File: config.mk
export PLATFORM = asap7
export DESIGN_NAME = sort_datapath
export DESIGN_NICKNAME = d
export VERILOG_FILES = /design/src/rtl/sort_pkg.sv /design/src/rtl/sort_regfile.sv /design/src/rtl/sort_datapath.sv
export SDC_FILE = /design/constraint.sdc
export NUM_CORES = 1
export LEC_CHECK = 0
export BUFFER_PORTS_ARGS = -buffer_cell BUFx2_ASAP7_75t_R
export CORE_MARGIN = 1
export CORE_UTILIZATION = 50
export CORNER = TC
export CTS_CLUSTER_DIAMETER = 25
export DETAILED_ROUTE_END_ITERATION = 10
export GPL_TIMING_DRIVEN = 0
export PLACE_DENSITY = 0.75
export SLEW_MARGIN = 20
export SYNTH_ARGS = -nofsm -noshare
export SYNTH_HDL_FRONTEND = slang
export SYNTH_HIERARCHICAL = 1
export SYNTH_MINIMUM_KEEP_SIZE = 0
export SYNTH_SLANG_ARGS = --single-unit
File: constraint.sdc
# times in ps, capacitances in fF
create_clock -name clk -period 370 [get_ports clk]
set_input_delay 55.5 -clock clk [delete_from_list [all_inputs] [get_ports clk]]
set_output_delay 55.5 -clock clk [all_outputs]
set_load 3 [all_outputs]
File: src/rtl/sort_pkg.sv
// sort_pkg
//   Shared definitions for the sort datapath and its control unit:
//   default element width/depth, write-select encodings and the phase enum.
package sort_pkg;

    localparam int SORT_WIDTH = 8;
    localparam int SORT_DEPTH = 8;

    // writemux encodings
    localparam logic [1:0] WM_LOAD = 2'b00;  // mem[idx]   <= data_in
    localparam logic [1:0] WM_HIGH = 2'b01;  // mem[idx]   <= high_reg
    localparam logic [1:0] WM_LOW  = 2'b10;  // mem[idx+1] <= low_reg
    localparam logic [1:0] WM_TEMP = 2'b11;  // mem[idx+1] <= temp_reg

    typedef enum logic {
        PH_LOAD = 1'b0,
        PH_SORT = 1'b1
    } phase_t;

endpackage

File: src/rtl/sort_regfile.sv
// sort_regfile
//   DEPTH x WIDTH element store with asynchronous clear, one synchronous
//   write port and three combinational read ports.
//
//   clk       in   rising-edge clock
//   rst       in   asynchronous active-low clear of every entry
//   wr_en     in   write strobe
//   wr_addr   in   write address
//   wr_data   in   write data
//   rd0_addr  in   read port 0 address  (compare index)
//   rd0_data  out  mem[rd0_addr]
//   rd1_addr  in   read port 1 address  (compare index + 1)
//   rd1_data  out  mem[rd1_addr]
//   rd2_addr  in   read port 2 address  (external readback)
//   rd2_data  out  mem[rd2_addr]
module sort_regfile #(
    parameter int WIDTH = 8,
    parameter int DEPTH = 8,
    parameter int AW    = 3
) (
    input  logic             clk,
    input  logic             rst,
    input  logic             wr_en,
    input  logic [AW-1:0]    wr_addr,
    input  logic [WIDTH-1:0] wr_data,
    input  logic [AW-1:0]    rd0_addr,
    output logic [WIDTH-1:0] rd0_data,
    input  logic [AW-1:0]    rd1_addr,
    output logic [WIDTH-1:0] rd1_data,
    input  logic [AW-1:0]    rd2_addr,
    output logic [WIDTH-1:0] rd2_data
);

    logic [WIDTH-1:0] mem [DEPTH];

    always_ff @(posedge clk or negedge rst) begin
        if (!rst) begin
            for (int i = 0; i < DEPTH; i++) begin
                mem[i] <= '0;
            end
        end else if (wr_en) begin
            mem[wr_addr] <= wr_data;
        end
    end

    assign rd0_data = mem[rd0_addr];
    assign rd1_data = mem[rd1_addr];
    assign rd2_data = mem[rd2_addr];

endmodule

File: src/rtl/sort_datapath.sv
// sort_datapath
//   Datapath half of the bubble sorter. Holds the element store, the compare
//   index, the low/high/temp registers and the pass status, and executes the
//   strobes issued by the sort control unit.
//
//   clk       in   rising-edge clock
//   rst       in   asynchronous active-low reset
//   data_in   in   serial load value
//   mem_en    in   memory write strobe
//   writemux  in   write source/target select (WM_* in sort_pkg)
//   low_en    in   low_reg  <= mem[idx]
//   high_en   in   high_reg <= mem[idx+1]
//   temp_en   in   temp_reg <= low_reg
//   stat_en   in   advance compare index / close the pass
//   rd_addr   in   readback address
//   rd_data   out  mem[rd_addr], combinational
//   gte       out  low_reg >= high_reg (unsigned), combinational
//   counted   out  index at last position of the current phase
//   sorted    out  last completed pass made no swaps (sticky until reset)
module sort_datapath
    import sort_pkg::*;
#(
    parameter int WIDTH = SORT_WIDTH,
    parameter int DEPTH = SORT_DEPTH,
    parameter int AW    = $clog2(DEPTH)
) (
    input  logic             clk,
    input  logic             rst,
    input  logic [WIDTH-1:0] data_in,
    input  logic             mem_en,
    input  logic [1:0]       writemux,
    input  logic             low_en,
    input  logic             high_en,
    input  logic             temp_en,
    input  logic             stat_en,
    input  logic [AW-1:0]    rd_addr,
    output logic [WIDTH-1:0] rd_data,
    output logic             gte,
    output logic             counted,
    output logic             sorted
);

    localparam logic [AW-1:0] IDX_LAST    = AW'(DEPTH - 1);
    localparam logic [AW-1:0] IDX_PENULT  = AW'(DEPTH - 2);

    phase_t           phase;
    logic [AW-1:0]    idx;
    logic [AW-1:0]    idx_p1;
    logic [WIDTH-1:0] low_reg;
    logic [WIDTH-1:0] high_reg;
    logic [WIDTH-1:0] temp_reg;
    logic             swap_flag;

    logic             wr_en;
    logic [AW-1:0]    wr_addr;
    logic [WIDTH-1:0] wr_data;
    logic [WIDTH-1:0] mem_lo;
    logic [WIDTH-1:0] mem_hi;

    logic             at_last;
    logic             at_penult;
    logic             edge_block;
    logic             hi_write;
    logic             load_write;
    logic             pass_end;

    assign idx_p1    = idx + 1'b1;
    assign at_last   = (idx == IDX_LAST);
    assign at_penult = (idx == IDX_PENULT);

    // idx+1 would wrap onto mem[0] here; keep the neighbour-side accesses inert.
    assign edge_block = (phase == PH_SORT) && at_last;

    assign hi_write   = mem_en && (writemux == WM_HIGH);
    assign load_write = mem_en && (writemux == WM_LOAD);
    assign pass_end   = stat_en && (phase == PH_SORT) && at_penult;

    always_comb begin
        wr_en   = 1'b0;
        wr_addr = idx;
        wr_data = data_in;
        if (mem_en) begin
            case (writemux)
                WM_LOAD: begin
                    wr_en   = 1'b1;
                    wr_data = data_in;
                end
                WM_HIGH: begin
                    wr_en   = 1'b1;
                    wr_data = high_reg;
                end
                WM_LOW: begin
                    wr_en   = !edge_block;
                    wr_addr = idx_p1;
                    wr_data = low_reg;
                end
                default: begin
                    wr_en   = !edge_block;
                    wr_addr = idx_p1;
                    wr_data = temp_reg;
                end
            endcase
        end
    end

    sort_regfile #(
        .WIDTH (WIDTH),
        .DEPTH (DEPTH),
        .AW    (AW)
    ) u_regfile (
        .clk      (clk),
        .rst      (rst),
        .wr_en    (wr_en),
        .wr_addr  (wr_addr),
        .wr_data  (wr_data),
        .rd0_addr (idx),
        .rd0_data (mem_lo),
        .rd1_addr (idx_p1),
        .rd1_data (mem_hi),
        .rd2_addr (rd_addr),
        .rd2_data (rd_data)
    );

    always_ff @(posedge clk or negedge rst) begin
        if (!rst) begin
            phase     <= PH_LOAD;
            idx       <= '0;
            low_reg   <= '0;
            high_reg  <= '0;
            temp_reg  <= '0;
            swap_flag <= 1'b0;
            sorted    <= 1'b0;
        end else begin
            if (low_en) begin
                low_reg <= mem_lo;
            end
            if (high_en) begin
                high_reg <= edge_block ? '0 : mem_hi;
            end
            // Non-blocking read of low_reg gives temp the pre-update value.
            if (temp_en) begin
                temp_reg <= low_reg;
            end

            case (phase)
                PH_LOAD: begin
                    if (load_write) begin
                        if (at_last) begin
                            idx   <= '0;
                            phase <= PH_SORT;
                        end else begin
                            idx <= idx_p1;
                        end
                    end
                end
                default: begin
                    if (stat_en) begin
                        if (at_penult) begin
                            idx <= '0;
                        end else if (idx < IDX_PENULT) begin
                            idx <= idx_p1;
                        end
                    end
                end
            endcase

            if (pass_end) begin
                swap_flag <= 1'b0;
            end else if (hi_write) begin
                swap_flag <= 1'b1;
            end

            // A HIGH write on the closing cycle still counts as a swap.
            if (pass_end && !sorted) begin
                sorted <= !(swap_flag || hi_write);
            end
        end
    end

    assign gte     = (low_reg >= high_reg);
    assign counted = (phase == PH_LOAD) ? at_last : at_penult;

endmodule

**Word level (Yosys, flattened, before mapping)**

Index checks and enable logic that the tools add are counted.

- Flip-flop bits (word level): 94
- Bits of input ports: 20
- Output and inout bits: 11
- Word-level logic and storage cells: 80

- Add/sub/neg operators: 1
- Order comparisons: 7
- Equal/unequal tests: 6
- Mux-type cells: 31
- Bitwise gates (word level): 4
- Reductions and logical operators: 16

Operator list:

| kind | count |
|---|---|
| binary-select mux 8 bit (select 3 bit) | 3 |
| 2-to-1 mux 8 bit | 9 |
| bitwise mux 64 bit | 1 |
| demux 8 bit (select 3 bit) | 1 |
| 2-to-1 mux 3 bit | 8 |
| one-hot mux 8 bit (3 select lines) | 1 |
| greater-or-equal comparator 4 bit (second input constant) | 4 |
| inverter 3 -> 4 bit | 4 |
| greater-or-equal comparator 8 bit | 1 |
| 2-to-1 mux 1 bit | 8 |
| logical AND 1 bit | 7 |
| equality test 3 bit (second input constant) | 2 |
| < comparator 4 x 1 -> 1 bit (second input constant) | 1 |
| nonzero test 2 bit | 2 |
| adder 3 x 1 -> 3 bit (second input constant) | 1 |
| zero test 1 bit | 3 |
| < comparator 3 bit (second input constant) | 1 |
| inequality test 3 x 1 -> 1 bit (second input constant) | 1 |
| AND reduction 3 bit | 1 |
| equality test 2 x 1 -> 1 bit (second input constant) | 1 |
| equality test 2 bit (second input constant) | 1 |
| zero test 2 bit | 1 |
| inequality test 2 bit (second input constant) | 1 |
| OR reduction 2 bit | 1 |
| logical OR 1 bit | 1 |

**Longest topological paths before layout**

Gate-level depths: netlist (run 1).

- Word-level depth: 10
- Gate-level depth with buffers: 12
- Mapped depth without buffers: 9

**Hierarchy**

Netlist (run 1), hierarchy kept.

Modules (own cells, without submodules):

| module | instances | cells each | area an instance (um^2) | sequential area each (um^2) |
|---|---|---|---|---|
| sort_regfile | 1 | 506 | 67.418 | 24.261 |
| sort_datapath | 1 | 190 | 26.171 | 11.372 |

**Worst setup path after synthesis (run 1)**

OpenSTA, ideal clock, no wires.

- Path kind: register to register
- Start point: reg idx[0]
- End point: reg u_regfile/mem[42] (netlist bit)
- Data arrival time: 343.5 ps
- Path slack: 7.6 ps
- Stages on the path, launching flop included: 12
- Clock period less this slack: 362.4 ps
- Cells stage by stage: DFFASRHQNx1 BUFx6f OR3x1 INVx1 NOR2x2 AND3x1 AO21x1 OR4x1 BUFx6f BUFx12f NAND2x1 OA21x2

- Word-level cells in the longest chain between the ends: 9

Ends and longest elaborated chain:

| item | line | text |
|---|---|---|
| start, declared | sort_datapath.sv:47 | `logic [AW-1:0] idx;` |
| start signal, assigned | sort_datapath.sv:152 | `idx <= idx_p1;` |
| start signal, assigned | sort_datapath.sv:161 | `idx <= idx_p1;` |
| adder 3 x 1 -> 3 bit * | sort_datapath.sv:67 | `assign idx_p1 = idx + 1'b1;` |
| named net idx_p1[2] | sort_datapath.sv:48 | `logic [AW-1:0] idx_p1;` |
| 2-to-1 mux 3 bit * | sort_datapath.sv:83 | `case (writemux)` |
| 2-to-1 mux 3 bit * | sort_datapath.sv:82 | `if (mem_en) begin` |
| named net wr_addr[2] | sort_datapath.sv:55 | `logic [AW-1:0] wr_addr;` |
| inverter 3 -> 4 bit (implied by the code) * | sort_regfile.sv:42 | `mem[wr_addr] <= wr_data;` |
| greater-or-equal comparator 4 bit (implied by the code) or < comparator 4 x 1 -> 1 bit (tied branches) | sort_regfile.sv:42 |  |
| logical AND 1 bit (implied by the code) | sort_regfile.sv:42 |  |
| 2-to-1 mux 8 bit (implied by the code) | sort_regfile.sv:42 |  |
| demux 8 bit (select 3 bit) * | sort_regfile.sv:42 |  |
| bitwise mux 64 bit * | sort_regfile.sv:42 |  |
| end signal, assigned by index | sort_regfile.sv:42 |  |
| end, declared | sort_regfile.sv:34 | `logic [WIDTH-1:0] mem [DEPTH];` |

Mark *: on every way through the listed nets, which the timed path passes. The rest lies on a longest branch.
A chain may end at the register's enable or synchronous reset.

**Worst setup path in the final report (run 1)**

- Start point: reg idx[0]
- End point: reg u_regfile/mem[38] (netlist bit)

The elaborated chain is that of the path after synthesis.

==> metrics.txt, run 1 <==
outcome=finished clean; Inserted Clock Buffers=9; max cap viols=0; initial core utilization=about half; pre-CTS worst setup slack=-19.9 ps; nets@finish=roughly 860; pin count of the biggest net entering global routing=39; TritonRoute pass-1 iters=4; minimum clock period=360 ps; Synth Area per Inst=about 0.13 um^2; worst skew pair latency=69 ps; Max Transition Viols Final=0; row cnt=50; Setup violations, final=0; Chip Width=between 15 and 20 um; DRC viols=0; largest register by flop count=u_regfile/mem; Sink Count=94; Core ar.=around 180 um^2; Max VDD drop=between 4000 and 5000 uV; M3 usage=between 20% and 30%; Crit path required time=approximately 430 ps; root cell of the clock tree=BUFx4; Reg2Reg Depth=12; Startpoint Class=flop; drt first-iter violations=283; clock-pin slew on the worst setup and hold paths=roughly 30 ps; Leak=approximately 76 nW; Setup TNS=0 ps; post-synthesis sequential area ratio=38.1%; area grow syn2layout=13.1%; Vias per Instance=around 7.7; number of global-route vias before repair=6600; Routed wire per std cell=approximately 2.5 um; Die Y=15.7 um; Fmax=roughly 2800 MHz; RSZ-0062 raised after global routing=no; Clock Path Buffers=2; M2 Use GR=~27%; TritonCTS clock tree=done; critical path type=flop to flop; Tcrit/Tclk final=97.4%; power per cell area=~19000 mW/mm^2; Die ar.=246 um^2; All-Layer GR Usage=a little under an eighth; gr busiest metal=M2; worst rel slew slack=between 60% and 70%; I/O pin total=31; first-pass GRT wire length=3570 um; max reg flops=64; input/output buffers=27; yosys warns=33; Min-Delay Path Class=input port to async pin; Slew @ Worst Pin=97.2 ps; H-tree levels=3; share of cells above drive strength 1=31.6%; Post-Synthesis Cells=between 600 and 700; M4 Use GR=under 10%; Routed Antenna Nets=0; Ant. Diodes=0; Worst Skew=between 6 and 7 ps; Critical Path Sink Type=flop; RD Place Congestion=around 0.64; Netlist cell types=32; Fin. Hold Viols=0; Vias=7248; CP Max Fanout=10; total congestion overflow=0; Worst Path Arrival=between 400 and 500 ps; setup ws final=approximately 10 ps; mapped cell area=between 90 and 100 um^2; HPWL after detailed placement=roughly 1800 um; flops & latches, synth=94; final WL=roughly 2300 um
[layer usage]
metal / vias up / wire (um)
M1: 2593 / -
M2: 3966 / 789
M3: 632 / 1180
M4: 57 / 307
M5: 0 / 60
M6: 0 / 0
M7: - / 0
[through the flow]
| stage | total power, mW | hold WS (ps) | instances | utilization, % | instance area, um^2 |
|---|---|---|---|---|---|
| floorplan | 1.62 | 34.3 | 788 | - | 97.6 |
| global placement | 1.79 | 67.7 | 915 | 55.8 | 102 |
| detailed placement | 1.81 | 66.8 | 917 | 56.2 | 103 |
| CTS | 2.01 | 5.69 | 936 | 57.4 | 105 |
| global route | 2.09 | 4.60 | 941 | 57.6 | 106 |
| finish | 2.03 | 7.08 | 941 | 57.6 | 106 |
[kinds of logic (layout without fill, tap and decap cells)]
group           Yosys count  in the layout  synth area share, %
xor+xnor                  5              5                0.857
buf+inv                 116            169                 10.5
other cells               2             94               0.0935
compound gates          225            225                 26.1
fa+ha+maj                 2              2                0.280
flops                    94             94                 38.1
simple gates            252            252                 24.2
[placed cells by master, fill, tap and decap left out, drive strengths merged]
| cell | netlist | routed |
|---|---|---|
| AO22 | 18 | 18 |
| XNOR2 | 2 | 2 |
| DFFASRHQN | 94 | 94 |
| OA22 | 2 | 2 |
| BUF | 46 | 96 |
| OR4 | 29 | 29 |
| OAI21 | 3 | 3 |
| OA211 | 100 | 100 |
| OA21 | 35 | 35 |
| AOI21 | 1 | 1 |
| TIEHI | 2 | 94 |
| AND4 | 4 | 4 |
| AO32 | 5 | 5 |
| XOR2 | 3 | 3 |
| AOI22 | 1 | 1 |
| AND2 | 9 | 9 |
| INV | 70 | 73 |
| AND3 | 8 | 8 |
| NAND2 | 143 | 143 |
| NOR2 | 57 | 57 |
| MAJ | 2 | 2 |
| AO21 | 60 | 60 |
| OR3 | 2 | 2 |
[critical path: stages, from the launching register on]
cell         delay, ps
DFFASRHQNx1         70
BUFx6f              26
OR3x1               35
INVx2               16
NOR2x2              13
AND3x1              18
AO21x2              34
INVx2               14
AND4x1              31
BUFx3               29
BUFx6f              27
NOR2x1              12
AO21x1              25
[Yosys cell counts]
cell type / number / area [um^2]
BUFx2: 15 / 1.09
BUFx4f: 2 / 0.233
BUFx3: 5 / 0.437
INVx2: 5 / 0.292
OA211x2: 100 / 11.7
OAI21x1: 3 / 0.350
AOI21x1: 1 / 0.117
DFFASRHQNx1: 94 / 35.6
TIEHIx1: 2 / 0.0875
XOR2x2: 3 / 0.481
AO21x1: 56 / 4.90
OR4x1: 28 / 2.86
XNOR2x2: 2 / 0.321
MAJx2: 2 / 0.262
OR4x2: 1 / 0.117
AO22x1: 18 / 2.36
AO21x2: 4 / 0.408
AND2x2: 9 / 0.787
INVx1: 65 / 2.84
OR3x1: 2 / 0.175
NAND2x1: 143 / 12.5
AND4x2: 1 / 0.117
AO32x1: 5 / 0.583
AND3x1: 8 / 0.700
AOI22x1: 1 / 0.146
BUFx6f: 12 / 1.75
NOR2x1: 56 / 4.90
NOR2x2: 1 / 0.146
OA22x2: 2 / 0.292
OA21x2: 35 / 3.57
AND4x1: 3 / 0.306
BUFx12f: 12 / 3.15
[power breakdown]
group / leakage (nW) / switching [mW] / internal, mW
sequential: 16.8 / 0.176 / 0.500
combinational: 56.7 / 0.561 / 0.604
clock: 2.50 / 0.104 / 0.0890
total: 76.0 / 0.841 / 1.19
[worst paths after layout]
check                           from           endpoint  slack [ps]
setup / recovery              idx[0]  u_regfile/mem[38]          10
hold / removal                   rst  u_regfile/mem[29]           7
setup reg to reg              idx[0]  u_regfile/mem[38]          10
hold reg to reg            swap_flag          swap_flag          67
max in group asynchronous        rst   u_regfile/mem[8]         283
min in group clk             stat_en          swap_flag          13
[repair_timing]
item	4_1_cts	5_1_grt
gates resized for setup	1	1
pin swaps	1	0
hold buffers	1	0
endpoints found under the hold margin	20	0
setup endpoints to repair	46	27
setup buffers	2	5
[cell type report]
| class | instances | area (um^2) |
|---|---|---|
| Multi-Input combinational cell | 484 | 48.1 |
| Clock inverter | 3 | 0.277 |
| Timing Repair Buffer | 37 | 3.31 |
| Clock buffer | 13 | 1.68 |
| Sequential cell | 94 | 35.6 |
| Tap cell | 100 | 2.92 |
| Fill cell | 957 | 77.9 |
| Buffer | 46 | 6.66 |
| Inverter | 70 | 3.15 |
| Tie cell | 94 | 4.11 |
Note: power is estimated with default switching activity, not from simulation.
==> inputs of run 2 (changes only) <==
- PLACE_DENSITY: 0.75 -> 0.72
- clock period: 370 -> 350 ps (I/O delays scaled with it)
==> run 2 against run 1 <==
Compared with the run above: critical path depth shrank 1; cell count increased by 1.5%; count of clock-buffer cells in the layout shrank 3; core utilization grew 0.79 points; first-iteration DRC count down 28%; non-clock buffer count is 14 higher; maximum frequency is 5.1% higher; design area is 1.4% higher; sequential power grew 7.0%; die area unchanged; worst setup slack got worse by 2.7 ps; total power increased by 5.7%; largest cell class unchanged.
==> metrics.txt, run 2 (synthesis results as in run 1) <==
RD Place Congestion=0.693 (was 0.637); Worst Path Arrival=393 ps (was 422 ps); Pwr Total=2.15 mW (was 2.03 mW); All-Layer GR Usage=11.7% (about the same); Layout Cells excl Fill=955 (was 941); Ant. Diodes=0 (unchanged); Leak=79.1 nW (was 76.0 nW); Setup TNS=0 ps (unchanged); Startpoint Class=flop (unchanged); Die ar.=246 um^2 (unchanged); drt first-iter violations=205 (was 283); commonest non-fill, non-tap cell in the layout=NAND2x1 (unchanged); root cell of the clock tree=BUFx4 (unchanged); CP Max Fanout=10 (unchanged); Min-Delay Path Class=input port to async pin (unchanged); Core ar.=184 um^2 (unchanged); max cap viols=0 (unchanged); TritonCTS clock tree=done (unchanged); share of cells above drive strength 1=33.1% (was 31.6%); power per cell area=20000 mW/mm^2 (was 19200 mW/mm^2); final WL=2420 um (was 2340 um); Inserted Clock Buffers=9 (unchanged); input/output buffers=27 (unchanged); Max stage delay cell, worst path=DFFASRHQNx1 (unchanged); Setup violations, final=0 (unchanged); I/O pin total=31 (unchanged); Vias per Instance=7.86 (was 7.70); Largest stage delay, worst path=77 ps (was 70 ps); Die Y=15.7 um (unchanged); Placed Cells=917 (unchanged); total congestion overflow=0 (unchanged); Routed Antenna Nets=0 (unchanged); Tcrit/Tclk final=98.0% (was 97.4%); max reg flops=64 (unchanged); Vias=7503 (was 7248); commonest cells after routing, fill and taps aside=141 x NAND2x1, 100 x OA211x2, 94 x DFFASRHQNx1, 94 x TIEHIx1, 64 x INVx1 (was 143 x NAND2x1, 100 x OA211x2, 94 x DFFASRHQNx1, 94 x TIEHIx1, 64 x INVx1); RSZ-0062 raised after global routing=yes (was no); worst rel slew slack=67.6% (was 69.6%); number of global-route vias before repair=6329 (was 6600); H-tree levels=3 (unchanged); Worst Skew=6.39 ps (was 6.11 ps); initial core utilization=50.9% (unchanged); DRC viols=0 (unchanged); outcome=finished clean (unchanged); critical path type=flop to flop (unchanged); Max VDD drop=4500 uV (was 4370 uV); Fin. Hold Viols=0 (unchanged); row cnt=50 (unchanged); clock-pin slew on the worst setup and hold paths=30 ps (about the same); HPWL after detailed placement=1820 um (was 1780 um); Clock Path Buffers=2 (unchanged); Max Transition Viols Final=0 (unchanged); final core occ=58.4% (was 57.6%); Chip Width=15.7 um (unchanged); Fmax=2920 MHz (was 2780 MHz); area grow syn2layout=14.6% (was 13.1%); Crit path buffers/inverters=4 (was 5); pin count of the biggest net entering global routing=38 (was 39); Sink Count=94 (unchanged); Critical Path Sink Type=flop (unchanged); first-pass GRT wire length=3530 um (was 3570 um); Routed wire per std cell=2.54 um (was 2.49 um); minimum clock period=343 ps (was 360 ps); worst skew pair latency=68 ps (was 69 ps); R2R Setup Slk=7 ps (was 10 ps); Slew @ Worst Pin=104 ps (was 97.2 ps); cell family with most CP delay=simple AND/OR/NAND/NOR gates (was buffers and inverters); largest register by flop count=u_regfile/mem (unchanged); Cell Chain, Critical Path=BUFx6f > OA21x2 > NOR2x2 > AND3x1 > AO21x2 > INVx2 > OR4x1 > BUFx6f > BUFx12f > NAND2x1 > OA21x2 (was BUFx6f > OR3x1 > INVx2 > NOR2x2 > AND3x1 > AO21x2 > INVx2 > AND4x1 > BUFx3 > BUFx6f > NOR2x1 > AO21x1); nets@finish=870 (was 856); TritonRoute pass-1 iters=4 (unchanged); Crit path required time=400 ps (was 432 ps)
run 2: cell types whose count changed in the layout (fill, tap and decap cells not counted), sizes merged:
cell and change:
BUF +11, CKINVDC +1, INV +2
run 2: timing repair:
action	in CTS	in global routing
hold endpoints to repair	26	0
setup endpoints to repair	48	37
gates resized for setup	1	6
cloned	0	1
hold buffers	1	0
setup buffers	8	14
pin swaps	3	3
run 2: final timing paths:
check | cells after the start | from | to
setup / recovery | 11 | idx[0] | u_regfile/mem[14]
hold / removal | 2 | rst | u_regfile/mem[39]
setup reg to reg | 11 | idx[0] | u_regfile/mem[14]
hold reg to reg | 2 | low_reg[5] | temp_reg[5]
max in group asynchronous | 3 | rst | u_regfile/mem[12]
min in group clk | 3 | stat_en | swap_flag
run 2: power by group:
part,switching (mW),total [mW],internal (mW),leakage (nW)
combinational,0.599,1.25,0.653,60.5
sequential,0.195,0.723,0.528,16.8
clock,0.116,0.175,0.0589,1.80
total,0.910,2.15,1.24,79.1
run 2: through the flow:
stage                     instance area (um^2)  hold slack [ps]  setup WS, ps
after floorplan                           97.7             31.3         0.697
after global placement                     103             67.3         -24.9
after detailed placement                   103             67.7         -28.1
after CTS                                  106             6.75         0.437
after global routing                       107             3.18        -0.794
final                                      107             5.64          7.07
run 2: routing by layer:
layer | vias up | global-route usage, % | routed length, um
M1 | 2621 | - | -
M2 | 4189 | 27.3 | 850
M3 | 619 | 24.4 | 1210
M4 | 74 | 2.28 | 280
M5 | 0 | 2.93 | 82
M6 | 0 | 0 | 0
M7 | - | 0 | 0
run 2: worst reg2reg max path, stage by stage (launching register included):
cell	delay (ps)
DFFASRHQNx1	77
BUFx6f	27
OA21x2	26
NOR2x2	12
AND3x1	25
AO21x2	25
INVx2	12
OR4x1	42
BUFx6f	25
BUFx12f	21
NAND2x1	11
OA21x2	23
run 2: final cells by class:
| cell class | count | area, um^2 |
|---|---|---|
| buffer | 44 | 6.49 |
| clock buffer | 10 | 0.991 |
| clock inverter | 6 | 0.758 |
| fill | 970 | 76.4 |
| inverter | 70 | 3.18 |
| multi-input combinational | 484 | 48.2 |
| sequential | 94 | 35.6 |
| tap | 100 | 2.92 |
| tie | 94 | 4.11 |
| timing repair buffer | 53 | 4.99 |
==> inputs of run 3 (changes only) <==
- CTS_BUF_LIST: unset -> BUFx16f_ASAP7_75t_R
==> run 3 against run 2 <==
Compared with the run above: clock power grew 85%; clock skew shrank 1.1 ps; cell count shrank 0.73%; worst setup slack gained 0.69 ps.
==> metrics.txt, run 3 (synthesis results as in run 1) <==
Cell Chain, Critical Path=BUFx6f > OR3x1 > INVx2 > NOR2x2 > AND3x1 > AO21x2 > NOR2x1 > AND3x1 > BUFx6f > BUFx4f > NOR2x1 > AO21x1 (was BUFx6f > OA21x2 > NOR2x2 > AND3x1 > AO21x2 > INVx2 > OR4x1 > BUFx6f > BUFx12f > NAND2x1 > OA21x2); Largest stage delay, worst path=60 ps (was 77 ps); root cell of the clock tree=BUFx16f (was BUFx4); outcome=finished clean (unchanged); commonest non-fill, non-tap cell in the layout=NAND2x1 (unchanged); first-pass GRT wire length=3540 um (was 3530 um); TritonCTS clock tree=done (unchanged); Worst Path Arrival=384 ps (was 393 ps); RD Place Congestion=0.693 (unchanged); Vias=7356 (was 7503); Vias per Instance=7.76 (was 7.86); pin count of the biggest net entering global routing=38 (unchanged); Inserted Clock Buffers=9 (unchanged); Setup TNS=0 ps (unchanged); total congestion overflow=0 (unchanged); minimum clock period=342 ps (was 343 ps); All-Layer GR Usage=11.8% (was 11.7%); Ant. Diodes=0 (unchanged); max reg flops=64 (unchanged); Clock Path Buffers=2 (unchanged); Tcrit/Tclk final=97.8% (was 98.0%); area grow syn2layout=15.8% (was 14.6%); Setup violations, final=0 (unchanged); Min-Delay Path Class=input port to async pin (unchanged); Worst Skew=5.26 ps (was 6.39 ps); Chip Width=15.7 um (unchanged); Routed wire per std cell=2.55 um (was 2.54 um); share of cells above drive strength 1=32.2% (was 33.1%); Routed Antenna Nets=0 (unchanged); FF/Latch Area=35.6 um^2 (unchanged); largest register by flop count=u_regfile/mem (unchanged); Leak=81.2 nW (was 79.1 nW); HPWL after detailed placement=1820 um (unchanged); Max stage delay cell, worst path=DFFASRHQNx1 (unchanged); Fin. Hold Viols=0 (unchanged); Die Y=15.7 um (unchanged); final WL=2420 um (about the same); H-tree levels=3 (unchanged); nets@finish=863 (was 870); I/O pin total=31 (unchanged); Die ar.=246 um^2 (unchanged); fill cell count=958 (was 970); final core occ=59.0% (was 58.4%); critical path type=flop to flop (unchanged); number of global-route vias before repair=6303 (was 6329); clock-pin slew on the worst setup and hold paths=12 ps (was 30 ps); input/output buffers=27 (unchanged); Fmax=2920 MHz (about the same); TritonRoute pass-1 iters=4 (unchanged); initial core utilization=50.9% (unchanged); DRC viols=0 (unchanged); row cnt=50 (unchanged); max cap viols=0 (unchanged); Sink Count=94 (unchanged); worst rel slew slack=68.6% (was 67.6%); Core ar.=184 um^2 (unchanged); worst skew pair latency=50 ps (was 68 ps); power per cell area=21100 mW/mm^2 (was 20000 mW/mm^2); Startpoint Class=flop (unchanged); drt first-iter violations=235 (was 205); Critical Path Sink Type=flop (unchanged); Crit path required time=391 ps (was 400 ps); commonest cells after routing, fill and taps aside=143 x NAND2x1, 100 x OA211x2, 94 x DFFASRHQNx1, 94 x TIEHIx1, 65 x INVx1 (was 141 x NAND2x1, 100 x OA211x2, 94 x DFFASRHQNx1, 94 x TIEHIx1, 64 x INVx1); Multi-input gate area=48.1 um^2 (was 48.2 um^2); CP Max Fanout=10 (unchanged); Max Transition Viols Final=0 (unchanged); Max VDD drop=5320 uV (was 4500 uV); Slew @ Worst Pin=101 ps (was 104 ps)
run 3: cell count changes in the layout (fill, tap and decap cells not counted):
cell / change
BUFx16f: +9
BUFx3: -3
NAND2x1: +2
INVx1: +1
BUFx4f: -1
NAND2x2: -2
BUFx2: -2
BUFx6f: -1
BUFx4: -10
run 3: power by group:
part           total (mW)  internal, mW  switching, mW
registers           0.729         0.533          0.196
clock network       0.324         0.186          0.137
logic                1.24         0.643          0.593
run 3: what timing repair did:
item / in CTS / in global routing
hold buffers: 0 / 0
setup endpoints to repair: 46 / 26
setup buffers: 5 / 11
pin swaps: 3 / 4
cloned: 0 / 0
gates resized for setup: 1 / 2
run 3: layer usage:
metal | global-route usage, % | routed length [um] | vias to the layer above | share of wire [%]
M1 | - | - | 2607 | -
M2 | 27.6 | 860 | 4093 | 36
M7 | 0 | 0 | - | 0
M6 | 0 | 0 | 0 | 0
M5 | 3.20 | 86 | 0 | 3.6
M4 | 2.36 | 264 | 79 | 11
M3 | 24.1 | 1200 | 577 | 50
run 3: worst paths after layout:
path	startpoint	endpoint	slack, ps	depth (start not counted)
worst min register to register	swap_flag	swap_flag	68	3
worst max register to register	idx[1]	u_regfile/mem[62]	8	12
worst min-delay path	rst	u_regfile/mem[39]	13	1
worst max-delay path	idx[1]	u_regfile/mem[62]	8	12
max in group asynchronous	rst	u_regfile/mem[12]	249	2
min in group clk	stat_en	swap_flag	36	3
run 3: cell type report:
| class | count | area share (%) |
|---|---|---|
| plain buffers | 45 | 6.07 |
| clock buffers | 9 | 2.66 |
| clock inverters | 7 | 0.740 |
| inverters | 70 | 2.93 |
| multi-input cells | 484 | 44.4 |
| flip-flops and latches | 94 | 32.9 |
| well taps | 100 | 2.69 |
| tie cells | 94 | 3.79 |
| repair buffers | 45 | 3.87 |
run 3: critical path, delay by kind of cell (launching register included):
| family | cells | cell delay (ps) |
|---|---|---|
| AND/OR/NAND/NOR | 6 | 122 |
| AO/OA/AOI/OAI | 2 | 56 |
| flip-flops | 1 | 60 |
| buffers and inverters | 4 | 92 |
run 3: through the flow:
stage | hold WS [ps] | setup slack [ps] | cells | cell area (um^2) | power (mW)
2_1_floorplan | 31.3 | 0.697 | 788 | 97.7 | 1.71
3_3_place_gp | 67.3 | -24.9 | 915 | 103 | 1.90
3_5_place_dp | 67.7 | -28.1 | 917 | 103 | 1.92
4_1_cts | 14.4 | 0.243 | 938 | 107 | 2.26
5_1_grt | 12.6 | -0.0359 | 948 | 108 | 2.34
6_report | 12.9 | 7.76 | 948 | 108 | 2.29
